`config.mk`:
```
export PLATFORM = asap7
export DESIGN_NAME = top_mult32
export DESIGN_NICKNAME = d
export VERILOG_FILES = /design/src/rtl/mult_pkg.sv /design/src/rtl/booth_pp_gen.sv /design/src/rtl/top_mult32.sv
export SDC_FILE = /design/constraint.sdc
export NUM_CORES = 2
export LEC_CHECK = 0
export ABC_CLOCK_PERIOD_IN_PS = 1475
export BUFFER_PORTS_ARGS = -buffer_cell BUFx4_ASAP7_75t_R
export CAP_MARGIN = 25
export CORE_MARGIN = 1.2
export CORE_UTILIZATION = 65
export CORNER = TC
export CTS_CLUSTER_DIAMETER = 8
export CTS_CLUSTER_SIZE = 16
export DETAILED_ROUTE_END_ITERATION = 10
export GPL_ROUTABILITY_DRIVEN = 0
export HOLD_SLACK_MARGIN = 5.0
export PLACE_DENSITY = 0.95
export SLEW_MARGIN = 20
export SYNTH_ARGS = -nofsm -noshare
export SYNTH_HDL_FRONTEND = slang
export SYNTH_SLANG_ARGS = --single-unit
export TNS_END_PERCENT = 30
```
`constraint.sdc`:
```
# times in ps, capacitances in fF
create_clock -name clk -period 1475 [get_ports clk]
set_clock_uncertainty 10 [all_clocks]
set_input_delay 147.5 -clock clk [delete_from_list [all_inputs] [get_ports clk]]
set_output_delay 147.5 -clock clk [all_outputs]
set_load 1 [all_outputs]
```
`src/rtl/mult_pkg.sv`:
```
// Shared constants and radix-4 Booth helpers for the signed 32x32 multiplier.
package mult_pkg;

  localparam int OP_W     = 32;
  localparam int PROD_W   = 64;
  localparam int NUM_PP   = 17;
  localparam int NUM_ROWS = NUM_PP + 2;
  localparam int NUM_LVL  = 6;

  // Folded sign-extension constant: -(2^32 + 2^34 + ... + 2^62) mod 2^64
  localparam logic [PROD_W-1:0] SIGN_FIX = 64'hAAAA_AAAB_0000_0000;

  typedef struct packed {
    logic neg;
    logic one;
    logic two;
  } booth_digit_t;

  function automatic booth_digit_t booth_encode(input logic [2:0] bits);
    booth_digit_t d;
    case (bits)
      3'b000, 3'b111: d = booth_digit_t'(3'b000);
      3'b001, 3'b010: d = booth_digit_t'(3'b010);
      3'b011:         d = booth_digit_t'(3'b001);
      3'b100:         d = booth_digit_t'(3'b101);
      3'b101, 3'b110: d = booth_digit_t'(3'b110);
      default:        d = booth_digit_t'(3'b000);
    endcase
    return d;
  endfunction

  function automatic int csa_rows(input int lvl);
    int n;
    n = NUM_ROWS;
    for (int l = 0; l < lvl; l++) begin
      n = (n / 3) * 2 + (n % 3);
    end
    return n;
  endfunction

endpackage

```
`src/rtl/booth_pp_gen.sv`:
```
// One radix-4 Booth digit encoder and its 33-bit partial-product row.
module booth_pp_gen
  import mult_pkg::*;
(
  input  logic [2:0]      triplet,
  input  logic [OP_W-1:0] multiplicand,
  output logic [OP_W:0]   row,
  output logic            neg
);

  booth_digit_t    digit_s;
  logic [OP_W:0]   mag_s;
  logic [OP_W:0]   sel_s;

  // Select 0/B/2B at 33 bits so -2*(-2^31) cannot overflow; the row's sign is
  // flipped to feed the constant-prefix sign-extension scheme.
  always_comb begin
    digit_s = booth_encode(triplet);
    if (digit_s.one) begin
      mag_s = {multiplicand[OP_W-1], multiplicand};
    end else if (digit_s.two) begin
      mag_s = {multiplicand, 1'b0};
    end else begin
      mag_s = '0;
    end
    if (digit_s.neg) begin
      sel_s = ~mag_s;
    end else begin
      sel_s = mag_s;
    end
    row = {~sel_s[OP_W], sel_s[OP_W-1:0]};
    neg = digit_s.neg;
  end

endmodule

```
`src/rtl/top_mult32.sv`:
```
// Two-stage signed 32x32->64 multiplier: operand registers, Booth rows,
// carry-save tree and final adder, then the product register.
module top_mult32
  import mult_pkg::*;
(
  input  logic              clk,
  input  logic              rst_n,
  input  logic [OP_W-1:0]   multiplier,
  input  logic [OP_W-1:0]   multiplicand,
  output logic [PROD_W-1:0] product
);

  logic [OP_W-1:0]   a_r;
  logic [OP_W-1:0]   b_r;
  logic [OP_W+2:0]   a_ext_s;
  logic [OP_W:0]     row_s [NUM_PP];
  logic [NUM_PP-1:0] neg_s;
  logic [PROD_W-1:0] corr_s;
  logic [PROD_W-1:0] sum_s;
  logic [PROD_W-1:0] tree_s [NUM_LVL+1][NUM_ROWS];

  assign a_ext_s = {a_r[OP_W-1], a_r[OP_W-1], a_r, 1'b0};

  for (genvar j = 0; j < NUM_PP; j++) begin : g_pp
    booth_pp_gen u_pp (
      .triplet      (a_ext_s[2*j+2 -: 3]),
      .multiplicand (b_r),
      .row          (row_s[j]),
      .neg          (neg_s[j])
    );
    assign tree_s[0][j] = {{(PROD_W-OP_W-1){1'b0}}, row_s[j]} << (2*j);
  end

  // Gather the +1 corrections of the negated rows into one sparse row
  always_comb begin
    corr_s = '0;
    for (int j = 0; j < NUM_PP; j++) begin
      corr_s[2*j] = neg_s[j];
    end
  end

  assign tree_s[0][NUM_PP]   = corr_s;
  assign tree_s[0][NUM_PP+1] = SIGN_FIX;

  for (genvar l = 0; l < NUM_LVL; l++) begin : g_lvl
    localparam int N_IN  = csa_rows(l);
    localparam int N_GRP = N_IN / 3;
    localparam int N_REM = N_IN % 3;
    localparam int N_OUT = 2 * N_GRP + N_REM;
    for (genvar g = 0; g < N_GRP; g++) begin : g_csa
      assign tree_s[l+1][2*g]   = tree_s[l][3*g] ^ tree_s[l][3*g+1] ^ tree_s[l][3*g+2];
      assign tree_s[l+1][2*g+1] = ((tree_s[l][3*g]   & tree_s[l][3*g+1]) |
                                   (tree_s[l][3*g]   & tree_s[l][3*g+2]) |
                                   (tree_s[l][3*g+1] & tree_s[l][3*g+2])) << 1;
    end
    for (genvar r = 0; r < N_REM; r++) begin : g_pass
      assign tree_s[l+1][2*N_GRP+r] = tree_s[l][3*N_GRP+r];
    end
    for (genvar z = N_OUT; z < NUM_ROWS; z++) begin : g_zero
      assign tree_s[l+1][z] = '0;
    end
  end

  assign sum_s = tree_s[NUM_LVL][0] + tree_s[NUM_LVL][1];

  // Operand and product registers; rst_n is active-high and asynchronous
  always_ff @(posedge clk or posedge rst_n) begin
    if (rst_n) begin
      a_r     <= '0;
      b_r     <= '0;
      product <= '0;
    end else begin
      a_r     <= multiplier;
      b_r     <= multiplicand;
      product <= sum_s;
    end
  end

endmodule

```
==> run summary <==
Status
- result of the run: complete, no violations

Min path
- worst min path class: primary input to register
- Cells on Worst Hold Path: 1
- source of the worst hold timing path: multiplicand[24]
- worst hold endpoint: b_r[24]

Layout
- antenna diode count: 0
- post-layout utilization of the core: 67.4%
- fraction of layout instances using a drive strength above 1: 34.0%
- Final Cell Area: 523 um^2
- synth-to-layout area growth: 2.59%
- Post-layout nets: 4623

Global route
- vias in the first global route: 35400
- first-pass GRT wire length: 20.0 mm
- maximum number of pins on one net before global-route repair: 67
- total global routing track utilization: 17.1%
- total overflow reported by the global router: 0

Clock network
- number of clock sinks: 128
- root buffer cell: BUFx8_ASAP7_75t_R
- CTS Buf Count: 17
- buffers from clock root to sink, at most: 2
- post-cts resize count: 0
- Clock transition at path regs: 14 ps
- clock network latency to the later pin of the worst-skew pair: 99 ps
- number of buffers inserted to repair setup after CTS: 0
- CTS tree: done
- number of levels in the clock H-tree: 4
- hold buffers post-CTS: 0

Drt
- total via count after detailed routing: 39700
- number of vias per cell after detailed routing: 9.00
- Routed wire per std cell: 3.01 um
- first-pass detailed-route iteration total: 5
- post-route DRC violation count: 0
- number of design-rule violations left by the first detailed-router iteration: 1576
- Antenna Violating Nets Remaining: 0
- routed wire length: 13.3 mm

Critical path
- end of the worst register-to-register path: product[61]
- register-to-register setup slack: 165 ps
- data required time of the worst path: 1533 ps
- origin of the critical flop-to-flop path: a_r[15]
- worst reg2reg path depth: 27
- sort of element at the end of the critical path: register
- Critical Path Start Type: register
- category of the critical setup timing path: register to register
- top fanout value on the critical path: 21
- arrival time worst endpoint: 1368 ps

Yosys
- Cells after Synth: 4172
- most common flop cell mapped by yosys: DFFASRHQNx1_ASAP7_75t_R
- post-synth design cell area: 510 um^2
- most repeated cell in the gate-level netlist after synthesis: INVx1_ASAP7_75t_R
- number of register bits inferred by synthesis: 128
- average footprint of a synthesized cell: 0.122 um^2
- main area contributors after synthesis: XOR2x2_ASAP7_75t_R, FAx1_ASAP7_75t_R, DFFASRHQNx1_ASAP7_75t_R
- sequential element share of the synthesized area: 9.52%
- most instantiated cells after synthesis: INVx1_ASAP7_75t_R, XOR2x2_ASAP7_75t_R, FAx1_ASAP7_75t_R
- Synth top area share: 18.2%
- post-synthesis cell type with the largest combined area: XOR2x2_ASAP7_75t_R
- share of async-settable or async-resettable flops after synthesis: 100%
- Synth warnings: 1
- Yosys cell types: 43

Placed design
- post-detailed-placement half-perimeter wirelength: 9.88 mm
- IO Port Bufs: 129
- instance area at placement: 515 um^2

Timing
- count of pins over their slew limit: 0
- setup repair after global routing missed its margin: no
- endpoints failing setup: 0
- Hold WS: 46.4 ps
- Final min period: 1310 ps
- Max-Slew Margin vs Limit: 20.6%
- part of the cycle the worst path needs: 88.8%
- final number of hold-violating endpoints: 0
- transition time of the tightest slew-check pin: 254 ps
- setup_tns: 0 ps
- achievable clock frequency: 0.764 GHz

Flow run
- number of max-cap violations: 0

Die
- area of the die: 924 um^2
- Die Span X: 30.4 um
- number of standard-cell rows in the floorplan: 103
- top-level I/O count: 130
- Core Region: 776 um^2
- height of the die: 30.4 um
- initial core utilization: 65.7%

[worst max path at each step]
stage	from	cells past startpoint	end	slack, ps
2_1_floorplan	a_r[3]	28	product[55]	377
3_3_place_gp	a_r[15]	27	product[61]	228
3_5_place_dp	a_r[15]	27	product[61]	209
4_1_cts	a_r[15]	27	product[61]	194
5_1_grt	a_r[15]	27	product[61]	152
6_report	a_r[15]	27	product[61]	165
[layer usage]
metal	up-vias	routed length (um)	GRT usage, %
M1	12600	-	-
M2	21200	3110	34.6
M3	5131	6600	35.4
M4	679	2760	7.63
M5	48	760	5.81
M6	4	44	0.119
M7	-	3	0.0359
[logic make-up after synthesis]
family,count (synthesis),share of synthesized area [%]
buffers and inverters,1034,11.2
AO/OA/AOI/OAI,970,22.7
XOR/XNOR,787,24.8
AND/OR/NAND/NOR,766,13.3
adder cells (fa/ha/maj),486,18.5
flip-flops,128,9.52
other,1,0.00858
[area by class of cell]
class                           count  area, um^2
Clock buffer                       18        5.48
Sequential cell                   128        48.5
Fill cell                        3152         253
Inverter                          645        28.3
Clock inverter                     14        2.17
Timing Repair Buffer              208        21.1
Tie cell                          128        5.60
Multi-Input combinational cell   3009         404
Tap cell                          258        7.52
[sequential cells by signal, indices dropped and copies added (netlist names)]
| register | cells |
|---|---|
| a_r | 32 |
| b_r | 32 |
| product | 64 |
[layout by cell type (no fill, tap or decap), types with 6 or more instances in the layout]
master and instances:
OAI22x1_ASAP7_75t_R 28, AOI21x1_ASAP7_75t_R 60, XNOR2x2_ASAP7_75t_R 201, OA211x2_ASAP7_75t_R 18, BUFx4_ASAP7_75t_R 129, INVx1_ASAP7_75t_R 642, AO22x1_ASAP7_75t_R 26, BUFx6f_ASAP7_75t_R 17
OA21x2_ASAP7_75t_R 97, OA31x2_ASAP7_75t_R 10, OAI21x1_ASAP7_75t_R 42, NAND3x1_ASAP7_75t_R 7, AO21x1_ASAP7_75t_R 238, OR3x1_ASAP7_75t_R 70, FAx1_ASAP7_75t_R 420, DFFASRHQNx1_ASAP7_75t_R 128
AOI22x1_ASAP7_75t_R 27, TIEHIx1_ASAP7_75t_R 128, AO32x1_ASAP7_75t_R 173, AND3x1_ASAP7_75t_R 77, NOR2x1_ASAP7_75t_R 306, BUFx3_ASAP7_75t_R 62, OR2x2_ASAP7_75t_R 87, MAJx2_ASAP7_75t_R 66
AO221x1_ASAP7_75t_R 239, XOR2x2_ASAP7_75t_R 580, NAND2x1_ASAP7_75t_R 98, BUFx16f_ASAP7_75t_R 16, AND4x1_ASAP7_75t_R 9, AND2x2_ASAP7_75t_R 101, XNOR2x1_ASAP7_75t_R 6
[critical path: stages, from the launching register on]
cell                     delay (ps)
DFFASRHQNx1_ASAP7_75t_R         140
NOR2x1_ASAP7_75t_R              118
NAND2x1_ASAP7_75t_R             136
NOR2x1_ASAP7_75t_R               30
AO221x1_ASAP7_75t_R              39
INVx1_ASAP7_75t_R                16
FAx1_ASAP7_75t_R                 68
FAx1_ASAP7_75t_R                 56
INVx1_ASAP7_75t_R                20
FAx1_ASAP7_75t_R                 42
INVx1_ASAP7_75t_R                21
FAx1_ASAP7_75t_R                 45
INVx1_ASAP7_75t_R                20
FAx1_ASAP7_75t_R                 58
INVx1_ASAP7_75t_R                17
FAx1_ASAP7_75t_R                 79
OR3x1_ASAP7_75t_R                47
AND2x2_ASAP7_75t_R               30
NAND2x1_ASAP7_75t_R              26
NOR2x1_ASAP7_75t_R               21
AND2x2_ASAP7_75t_R               25
AOI211x1_ASAP7_75t_R             24
OA221x2_ASAP7_75t_R              35
OA21x2_ASAP7_75t_R               32
OA31x2_ASAP7_75t_R               40
OA31x2_ASAP7_75t_R               34
OA21x2_ASAP7_75t_R               25
XNOR2x1_ASAP7_75t_R              21
[stage by stage]
| stage | setup slack, ps | cells |
|---|---|---|
| after detailed placement | 209 | 4376 |
| final | 165 | 4408 |
| after global placement | 228 | 4376 |
| after global routing | 152 | 4408 |
| after CTS | 194 | 4408 |
| after floorplan | 377 | 4299 |
Power is left out: the tool's default activity adds up to more than one toggle a clock period on the data nets, which glitch-free logic cannot reach.
